### config.mk
export PLATFORM = asap7
export DESIGN_NAME = fetch_stage
export DESIGN_NICKNAME = d
export VERILOG_FILES = /design/src/rtl/fetch_stage_pkg.sv /design/src/rtl/fetch_stage.sv
export SDC_FILE = /design/constraint.sdc
export NUM_CORES = 1
export LEC_CHECK = 0
export ABC_CLOCK_PERIOD_IN_PS = 580
export BUFFER_PORTS_ARGS = -buffer_cell BUFx4_ASAP7_75t_R
export CORE_ASPECT_RATIO = 0.8
export CORE_MARGIN = 1
export CORE_UTILIZATION = 48
export CORNER = TC
export DETAILED_ROUTE_END_ITERATION = 10
export HOLD_SLACK_MARGIN = 10.0
export MAX_ROUTING_LAYER = M5
export PLACE_DENSITY = 0.82
export SKIP_CTS_REPAIR_TIMING = 1
export SLEW_MARGIN = 20
export SYNTH_ARGS = -nofsm -noshare
export SYNTH_HDL_FRONTEND = slang
export SYNTH_SLANG_ARGS = --single-unit
### constraint.sdc
# times in ps, capacitances in fF
create_clock -name clk -period 580 [get_ports clk]
set_clock_uncertainty 10 [all_clocks]
set_input_delay 58 -clock clk [delete_from_list [all_inputs] [get_ports clk]]
set_output_delay 58 -clock clk [all_outputs]
set_load 2 [all_outputs]
### src/rtl/fetch_stage_pkg.sv
// Shared pipeline definitions for the fetch and decode stages.
// Holds the datapath width, the default reset PC and the IF/ID payload.
package fetch_stage_pkg;

    localparam int XLEN = 32;
    localparam logic [XLEN-1:0] RESET_PC_DEFAULT = 32'h0000_0000;

    typedef struct packed {
        logic            valid;
        logic [XLEN-1:0] pc;
        logic [XLEN-1:0] instr;
        logic            misaligned;
        logic            oob;
    } if_id_t;

    // Redirect targets are forced onto a word boundary before they reach memory.
    function automatic logic [XLEN-1:0] word_align(input logic [XLEN-1:0] addr);
        return {addr[XLEN-1:2], 2'b00};
    endfunction

endpackage

### src/rtl/fetch_stage.sv
// Instruction fetch stage: next-PC selection, PC register and accepted-instruction counter.
// The instruction memory lives outside and returns data one cycle after i_addr.
module fetch_stage
    import fetch_stage_pkg::*;
#(
    parameter logic [XLEN-1:0] RESET_PC   = RESET_PC_DEFAULT,
    parameter int              IMEM_WORDS = 1024
) (
    input  logic            clk,
    input  logic            reset,
    input  logic            stall,
    input  logic            redirect_valid,
    input  logic [XLEN-1:0] redirect_pc,
    output logic [XLEN-1:0] i_addr,
    input  logic [XLEN-1:0] instruction,
    output logic            if_valid,
    output logic [XLEN-1:0] if_pc,
    output logic [XLEN-1:0] if_instr,
    output logic            if_misaligned,
    output logic            if_oob,
    output logic [XLEN-1:0] fetch_count
);

    localparam logic [XLEN-1:0] IMEM_WORDS_W = XLEN'(IMEM_WORDS);

    logic [XLEN-1:0] pc_q;
    logic            valid_q;
    logic            mis_q;
    logic [XLEN-1:0] count_q;
    logic [XLEN-1:0] next_addr;
    logic            accept;
    if_id_t          if_id;

    // A stalled entry re-issues its own address so the memory keeps presenting the same word.
    always_comb begin
        next_addr = pc_q;
        if (reset) begin
            next_addr = RESET_PC;
        end else if (redirect_valid) begin
            next_addr = word_align(redirect_pc);
        end else if (valid_q && stall) begin
            next_addr = pc_q;
        end else if (valid_q) begin
            next_addr = pc_q + 32'd4;
        end
    end

    assign i_addr = next_addr;
    assign accept = if_id.valid & ~stall;

    always_comb begin
        if_id            = '0;
        if_id.valid      = valid_q & ~redirect_valid;
        if_id.pc         = pc_q;
        if_id.instr      = instruction;
        if_id.misaligned = mis_q;
        if_id.oob        = valid_q & ({2'b00, pc_q[XLEN-1:2]} >= IMEM_WORDS_W);
    end

    always_ff @(posedge clk or posedge reset) begin
        if (reset) begin
            pc_q    <= RESET_PC;
            valid_q <= 1'b0;
            mis_q   <= 1'b0;
            count_q <= '0;
        end else begin
            pc_q    <= next_addr;
            valid_q <= 1'b1;
            if (redirect_valid) begin
                mis_q <= |redirect_pc[1:0];
            end else if (valid_q && stall) begin
                mis_q <= mis_q;
            end else begin
                mis_q <= 1'b0;
            end
            if (accept) begin
                count_q <= count_q + 32'd1;
            end
        end
    end

    assign if_valid      = if_id.valid;
    assign if_pc         = if_id.pc;
    assign if_instr      = if_id.instr;
    assign if_misaligned = if_id.misaligned;
    assign if_oob        = if_id.oob;
    assign fetch_count   = count_q;

endmodule
======== Word-level counts from Yosys, hierarchy flattened ========
Index checks and enable logic that the tools add are counted.
operators by class
  add/subtract/negate cells ............... 2
  $lt $le $gt $ge ......................... 1
  equal/unequal tests ..................... 1
  multiplexer cells ....................... 6
  bitwise operators ....................... 5
  reduce and logical (&&, ||, !) cells .... 2
operator list
  operator                                                                               number
  32-bit two-way mux                                                                     4
  32-bit by 1-bit adder with 32-bit output, second input constant                        1
  32-bit by 3-bit adder with 32-bit output, second input constant                        1
  30-bit by 11-bit greater-or-equal comparator with 1-bit output, second input constant  1
  1-bit AND                                                                              3
  1-bit two-way mux                                                                      2
  2-bit inequality test, second input constant                                           1
  1-bit NOT                                                                              2
  2-bit OR reduction                                                                     1
  1-bit logical AND                                                                      1
storage, ports and cells
  register bits after elaboration ......... 66
  input port bits ......................... 68
  output and inout port bits .............. 131
  word-level logic and storage cells ...... 21

======== Logic depth before layout (Yosys ltp) ========
Gate-level depths: netlist of the first run.
  depth after elaboration ................. 5
  mapped depth ............................ 7
  gate-level depth less buffers ........... 5

======== Least setup slack after synthesis of the first run ========
OpenSTA, ideal clock, no wires.
  path type ............................... in2out
  from .................................... input reset
  to ...................................... output i_addr[31]
  arrival time ............................ 422.8 ps
  path slack .............................. 89.2 ps
  stages .................................. 5
  path buffers ............................ 2
  cell sequence ........................... BUFx2 -> INVx1 -> AND2x2 -> BUFx2 -> AO221x1
between the ends
  longest elaborated chain between the ends .. 1
RTL lines
  what                line               RTL
  from (decl)         fetch_stage.sv:10  input logic reset,
  32-bit two-way mux  fetch_stage.sv:37  if (reset) begin
  to (decl)           fetch_stage.sv:14  output logic [XLEN-1:0] i_addr,
Every way passes these cells.

======== Worst setup path in the final report of the first run ========
  from .................................... register valid_q
  to ...................................... output i_addr[26]
between the ends
  longest elaborated chain between the ends .. 4
  elaborated cells between the ends (all ways) .. 5
  those cells by class .................... 4 x mux; 1 x reduce/logical
RTL lines
  what                                                            line                                  RTL
  from (decl)                                                     fetch_stage.sv:27                     logic valid_q;
  from (signal assigned)                                          fetch_stage.sv:63                     valid_q <= 1'b0;
  from (signal assigned)                                          fetch_stage.sv:68                     valid_q <= 1'b1;
  32-bit two-way mux / 1-bit logical AND (equally long branches)  fetch_stage.sv:43, fetch_stage.sv:41
  32-bit two-way mux *                                            fetch_stage.sv:41                     end else if (valid_q && stall) begin
  32-bit two-way mux *                                            fetch_stage.sv:39                     end else if (redirect_valid) begin
  32-bit two-way mux *                                            fetch_stage.sv:37
Mark *: on every way between the ends. The rest lies on a longest branch, timed or not.

==> flow_summary.ini, run 1 <==
[status]
status = complete, no violations

[cells_and_area]
antenna_cells = 0
drive_gt1_frac = 0.3845
syn_to_final_growth_pct = 32.78
final_nets = 618
utilization = 0.6538

[setup_path]
worst-setup-path-type = flip-flop to primary output
crit_path_frequent_cell = OR3x1
cp.required_ps = 512
cp_num_buf_inv = 1
end_kind = primary output
path_max_fanout = 12
critPathArrivalTime_ps = 452
crit_path_start_kind = flip-flop
crit_chain = OR5x1 -> OR3x1 -> OR3x1 -> OR2x2 -> AO32x1 -> BUFx4
critical_path.top_delay_family = simple AND/OR/NAND/NOR gates
slowest_stage = DFFASRHQNx1
critPathMaxStageDelay_ps = 93

[sta]
rsz0062_at_grt = no
fin_crit_ps = 520.5
finalHoldViolations = 0
period_share = 0.8974
setup_ws_ps = 59.51
tns_ps = 0
worst_slew_pin_slew_ps = 164.4
setup_viol = 0
slew_violations = 0
fin_hold_ws_ps = 12.99
fmax_mhz = 1921
maxSlewHeadroom = 0.4862

[logic_synthesis]
seq_area_frac_synth = 0.4723
synth_common_cells = 70 x INVx1, 66 x DFFASRHQNx1, 40 x BUFx2
synth_area_leaders = DFFASRHQNx1 47%, XNOR2x2 7.6%, INVx1 5.8%
synth_top_area_cell = DFFASRHQNx1
syn_inst = 378
synth.distinct_cells = 27
yosysMostFrequentCell = INVx1
yosysWarnings = 1
synth_top_area_frac = 0.4723
synth_area_um2 = 52.97
syn_avg_cell_area_um2 = 0.1401
ys.flop_type = DFFASRHQNx1
ys_async_sr_fraction = 1.000
ys_ff_latch = 66

[clock_tree]
cts_sinks = 66
htreeDepth = 3
root_buffer = BUFx4
cts_tree = done
numCtsBuffers = 9
clk_path_buf_depth = 2
insertion_delay_ps = 62
path_clk_slew_ps = 22

[power_and_ir_drop]
internal-power_w = 0.0002145
power.total_w = 0.0003143
clock_power_share = 0.310
p_sw_w = 0.00009978
pwr-share-seq = 0.408
comb_power_share = 0.282
p_sw_frac = 0.3174
powerDensity_mw_per_mm2 = 4469
ir_drop_uv = 1719
power_leakage_nw = 54.09

[drt]
dr.pass1.iters = 5
wirelength_um = 1262
via_count = 4293
drt_iter0_drc = 130
via_per_inst = 6.902
ant_nets = 0
drc_errors = 0
avgRoutedWirePerCell_um = 2.029

[place]
dp.final_hpwl_um = 1008
preCtsSetupSlack_ps = 133.4
port_buffers = 134
gp_congestion = 0.6429

[floorplanning]
die_w_um = 13.74
io_pins = 199
die_y_um = 11.40
start_util = 0.4924
core_um2 = 107.6
die_area_um2 = 156.6
row_count = 34

[grt]
grtUsageTotal = 0.1287
grt_pass1_wl_um = 1972
grt_max_degree = 48
grt_overflow_total = 0
grt_pass1_vias = 3908

[hold_path]
hp-class = input port to flip-flop

[flow_run]
drv_cap = 0
==> state kept, by name, indices dropped and copies added (netlist names) <==
name           cells
if_misaligned      1
valid_q            1
fetch_count       32
if_pc             32
==> metrics by stage <==
stage	cell area (um^2)	instances
2_1_floorplan	55.86	444
3_3_place_gp	68.47	605
3_5_place_dp	68.47	605
4_1_cts	70.19	620
5_1_grt	70.33	622
6_report	70.33	622
==> path summary, 6_finish.rpt <==
path / to / cells after the start / slack [ps] / startpoint
min in group asynchronous: if_pc[28] / 3 / 38 / reset
max in group asynchronous: if_pc[7] / 4 / 393 / reset
hold reg to reg: if_pc[1] / 2 / 60 / if_pc[1]
hold / removal: if_pc[15] / 2 / 13 / redirect_pc[15]
setup reg to reg: if_pc[23] / 5 / 194 / valid_q
setup / recovery: i_addr[26] / 6 / 60 / valid_q
==> cell usage in the layout, fill, tap and decap left out <==
master,count
OR5x1,8
XNOR2x1,4
OR3x1,28
AO22x1,4
INVx3,1
BUFx3,1
AND2x2,16
OAI21x1,14
OR3x2,1
BUFx4,143
INVx1,69
XNOR2x2,25
AO32x1,18
NAND2x1,13
NOR2x1,7
AO221x1,2
AND5x1,3
TIEHIx1,67
AND4x1,3
AND3x1,2
OR4x1,22
OA21x2,1
OR2x2,15
AO21x1,7
BUFx10,2
BUFx2,4
OA211x2,2
BUFx8,1
DFFASRHQNx1,66
INVx2,1
AOI21x1,4
==> routing by layer <==
metal / GRT usage / up-vias / routed length (um)
M7: - / - / 0
M4: 0.02753 / 160 / 118
M2: 0.2315 / 2288 / 474
M5: 0.05025 / 0 / 111
M6: - / 0 / 0
M3: 0.1791 / 340 / 558
M1: - / 1505 / -
==> power groups by stage <==
stage	clock network, W	registers (W)	logic (W)
final	0.0000974	0.000128	0.0000887
after global routing	0.000103	0.000129	0.0000926
after CTS	0.0000988	0.000128	0.0000892
after detailed placement	0	0.000131	0.0000888
after global placement	0	0.000130	0.0000881
after floorplan	0	0.000128	0.0000559
==> cell families (layout without fill, tap and decap cells) <==
group,after synthesis,in the layout,share of synthesized area
buf+inv,112,222,0.1173
simple gates,118,118,0.2081
other cells,1,67,0.0008258
compound gates,52,52,0.1126
xor+xnor,29,29,0.08891
flops,66,66,0.4723
==> cell type report <==
type                       count  area, um^2
clock buffer                  14       1.648
clock inverter                 1     0.07290
tie                           67       2.931
fill                         616       37.24
inverter                      70       3.076
sequential                    66       25.02
multi-input combinational    199       21.70
timing repair buffer         137       13.91
tap                           68       1.983
Note: power is estimated with default switching activity, not from simulation.
==> run 2, diff against run 1 <==
RECOVER_POWER = 50   (was not set)
SETUP_SLACK_MARGIN = 10.0   (was not set)
==> flow_summary.ini, run 2 (same netlist as run 1, synthesis figures left out) <==
[sta]
tns_ps = 0
fin_crit_ps = 520.5
setup_viol = 0
worst_slew_pin_slew_ps = 219.8
period_share = 0.8974
rsz0062_at_grt = no
slew_violations = 0
maxSlewHeadroom = 0.3133
fmax_mhz = 1921
finalHoldViolations = 0

[clock_tree]
cts_sinks = 66
insertion_delay_ps = 62
htreeDepth = 3
numCtsBuffers = 9
cts_tree = done
root_buffer = BUFx4
path_clk_slew_ps = 22
clk_path_buf_depth = 2

[setup_path]
critPathArrivalTime_ps = 452
path_max_fanout = 12
worst-setup-path-type = flip-flop to primary output
crit_path_start_kind = flip-flop
cp.required_ps = 512
end_kind = primary output

[drt]
drt_iter0_drc = 130
via_per_inst = 6.902
ant_nets = 0
wl_m4_um = 118
avgRoutedWirePerCell_um = 2.029
wl_m2_um = 474
wirelength_um = 1262
m3_length_um = 558
via_count = 4293
drc_errors = 0
dr.pass1.iters = 5

[grt]
grt_pass1_vias = 3908
grtUsageTotal = 0.1287
grt_overflow_total = 0
grt_max_degree = 48
grt_pass1_wl_um = 1972

[power_and_ir_drop]
ir_drop_uv = 1719
power_leakage_nw = 54.03
powerDensity_mw_per_mm2 = 4470

[place]
dp.final_hpwl_um = 1008
gp_congestion = 0.6429
port_buffers = 134

[hold_path]
hp-class = input port to flip-flop

[cells_and_area]
antenna_cells = 0
final_common_cell = BUFx4
final_nets = 618
drive_gt1_frac = 0.3827
syn_to_final_growth_pct = 32.73
final_cell_mix = 143 x BUFx4, 70 x INVx1, 67 x TIEHIx1
utilization = 0.6536

[floorplanning]
die_w_um = 13.74
die_y_um = 11.40
row_count = 34
core_um2 = 107.6
die_area_um2 = 156.6
io_pins = 199
start_util = 0.4924

[status]
status = complete, no violations

[flow_run]
drv_cap = 0
[run 2: cell count changes in the layout (fill, tap and decap cells not counted)]
cell | before | now
BUFx2 | 4 | 5
BUFx3 | 1 | 0
INVx1 | 69 | 70
INVx2 | 1 | 0
[run 2: critical path, cell delays in order (launching register included)]
cell,delay (ps)
DFFASRHQNx1,93
OR5x1,72
OR3x1,69
OR3x1,60
OR2x2,32
AO32x1,32
BUFx4,30
[run 2: stage by stage]
step | setup slack [ps] | total power (W) | hold WS (ps) | area (um^2) | cells
after floorplan | 89.22 | 0.0001839 | 61.55 | 55.86 | 444
after global placement | 141.9 | 0.0002182 | 59.99 | 68.47 | 605
after detailed placement | 133.4 | 0.0002195 | 60.85 | 68.47 | 605
after CTS | 63.25 | 0.0003160 | 5.370 | 70.19 | 620
after global routing | 49.46 | 0.0003246 | 10.08 | 70.30 | 622
final | 59.51 | 0.0003143 | 12.99 | 70.30 | 622
[run 2: path summary, 6_finish.rpt]
kind | to | startpoint | cells after the start | slack (ps)
worst max register to register | if_pc[23] | valid_q | 5 | 194
min in group asynchronous | if_pc[28] | reset | 3 | 67
worst min register to register | if_pc[1] | if_pc[1] | 2 | 60
max in group asynchronous | if_pc[7] | reset | 4 | 311
worst max-delay path | i_addr[26] | valid_q | 6 | 60
worst min-delay path | if_pc[15] | redirect_pc[15] | 2 | 13
[run 2: metal layers]
metal,up-vias,share of wire,GRT usage
M1,1505,-,-
M2,2288,0.38,0.2315
M3,340,0.44,0.1791
M4,160,0.094,0.02753
M5,0,0.088,0.05025
M6,0,0,-
M7,-,0,-
[run 2: final cells by class]
| cell class | instances | area (um^2) |
|---|---|---|
| tie | 67 | 2.931 |
| clock inverter | 1 | 0.07290 |
| multi-input combinational | 199 | 21.70 |
| tap | 68 | 1.983 |
| fill | 618 | 37.27 |
| inverter | 70 | 3.062 |
| sequential | 66 | 25.02 |
| clock buffer | 14 | 1.648 |
| timing repair buffer | 137 | 13.89 |
[run 2: power breakdown]
group	total, W	leakage, nW	internal, W	switching [W]
clock network	0.0000974	2.14	0.0000519	0.0000454
registers	0.000128	10.8	0.000113	0.0000152
logic	0.0000886	41.1	0.0000494	0.0000391
total	0.000314	54.0	0.000214	0.0000997
==> run 3, diff against run 2 <==
ABC_CLOCK_PERIOD_IN_PS = 458   (was 580)
CORE_UTILIZATION = 44   (was 48)
PLACE_DENSITY = 0.79   (was 0.82)
clock period = 458 ps   (was 580 ps; I/O delays follow)
==> flow_summary.ini, run 3 (same netlist as run 1, synthesis figures left out) <==
[status]
status = complete, no violations

[sta]
period_share = 0.9848
setup_ws_ps = 6.957
fmax_mhz = 2217
worst_slew_pin_slew_ps = 197.7
fin_crit_ps = 451.0
rsz0062_at_grt = yes
tns_ps = 0
maxSlewHeadroom = 0.3822
setup_viol = 0
slew_violations = 0
finalHoldViolations = 0

[grt]
grtUsageTotal = 0.1154
grt_overflow_total = 0
grt_max_degree = 45
grt_pass1_wl_um = 1898
grt_pass1_vias = 3954

[setup_path]
slowest_stage = DFFASRHQNx1
critPathMaxStageDelay_ps = 74
r2r-start = valid_q
crit_chain = OR5x1 -> OR3x2 -> OR4x1 -> OR2x2 -> AO32x1 -> BUFx4f
cp.required_ps = 402
rrSetupSlack_ps = 82
crit_path_start_kind = flip-flop
end_kind = primary output
reg2reg_to = fetch_count[31]
path_max_fanout = 6
worst-setup-path-type = flip-flop to primary output
critPathArrivalTime_ps = 395
r2r_cells = 6

[clock_tree]
numCtsBuffers = 9
htreeDepth = 3
clk_path_buf_depth = 2
insertion_delay_ps = 62
root_buffer = BUFx4
cts_tree = done
cts_sinks = 66
path_clk_slew_ps = 21

[floorplanning]
core_um2 = 118.6
start_util = 0.4465
io_pins = 199
row_count = 36
die_area_um2 = 168.6
die_w_um = 14.27
die_y_um = 11.81

[cells_and_area]
final_common_cell = BUFx4
fillCellCount = 605
drive_gt1_frac = 0.4402
syn_to_final_growth_pct = 41.26
final_cells = 674
final_nets = 665
final_cell_mix = 131 x BUFx4, 69 x INVx1, 67 x TIEHIx1
utilization = 0.6308
antenna_cells = 0

[power_and_ir_drop]
power.total_w = 0.0004144
powerDensity_mw_per_mm2 = 5538
power_leakage_nw = 61.28
ir_drop_uv = 2084

[drt]
avgRoutedWirePerCell_um = 1.905
via_count = 4396
drc_errors = 0
ant_nets = 0
dr.pass1.iters = 4
via_per_inst = 6.522
drt_iter0_drc = 69
wirelength_um = 1284

[place]
dp.final_hpwl_um = 960.3
preCtsSetupSlack_ps = 41.38
port_buffers = 134
post-place-cells = 612
gp_congestion = 0.5982

[hold_path]
min_from = redirect_pc[6]
hp-class = input port to flip-flop
holdPathEnd = if_pc[6]
hold_depth = 3

[flow_run]
drv_cap = 0
[run 3: changes by cell type in the layout (fill, tap and decap cells not counted), moves of 2 or more]
cell,before,now
BUFx3,0,17
BUFx4,143,131
OR3x2,1,4
BUFx6f,0,4
BUFx4f,0,11
BUFx2,5,32
OR3x1,28,26
[run 3: stage by stage]
step / hold slack, ps / area, um^2
2_1_floorplan: 49.40 / 55.87
3_3_place_gp: 59.36 / 68.85
3_5_place_dp: 60.62 / 68.85
4_1_cts: -5.936 / 70.77
5_1_grt: 12.53 / 74.82
6_report: 17.51 / 74.82
[run 3: how the worst max path moves through the flow]
stage                  start         end  depth (start not counted)
finish              if_pc[3]  i_addr[24]                          6
global route        if_pc[3]  i_addr[24]                          6
CTS                 if_pc[3]  i_addr[26]                          6
detailed placement     stall  i_addr[26]                          7
global placement       stall  i_addr[24]                          7
floorplan            valid_q  i_addr[20]                          7
[run 3: report_power, final]
part	switching, W	total, W	internal (W)	leakage [nW]
clock network	0.0000582	0.000134	0.0000760	2.44
registers	0.0000182	0.000161	0.000143	10.8
logic	0.0000517	0.000119	0.0000670	48.1
[run 3: cell type report]
| class | count | area (um^2) | share of cell area |
|---|---|---|---|
| tie | 67 | 2.931 | 0.03917 |
| multi-input combinational | 200 | 21.86 | 0.2921 |
| sequential | 66 | 25.02 | 0.3344 |
| tap | 72 | 2.100 | 0.02806 |
| timing repair buffer | 183 | 17.92 | 0.2395 |
| inverter | 70 | 3.076 | 0.04111 |
| clock buffer | 16 | 1.925 | 0.02572 |
[run 3: worst max-delay path: cells and delay by family (launching register included)]
| family | cells | cell delay (ps) |
|---|---|---|
| simple gates | 4 | 198 |
| compound gates | 1 | 36 |
| buf+inv | 1 | 23 |
| flops | 1 | 74 |
[run 3: layer usage]
layer | routed length [um] | GRT usage | up-vias
M1 | - | - | 1604
M2 | 465 | 0.1955 | 2289
M3 | 570 | 0.1637 | 359
M4 | 158 | 0.04565 | 144
M5 | 89 | 0.03298 | 0
M6 | 0 | - | 0
M7 | 0 | - | -
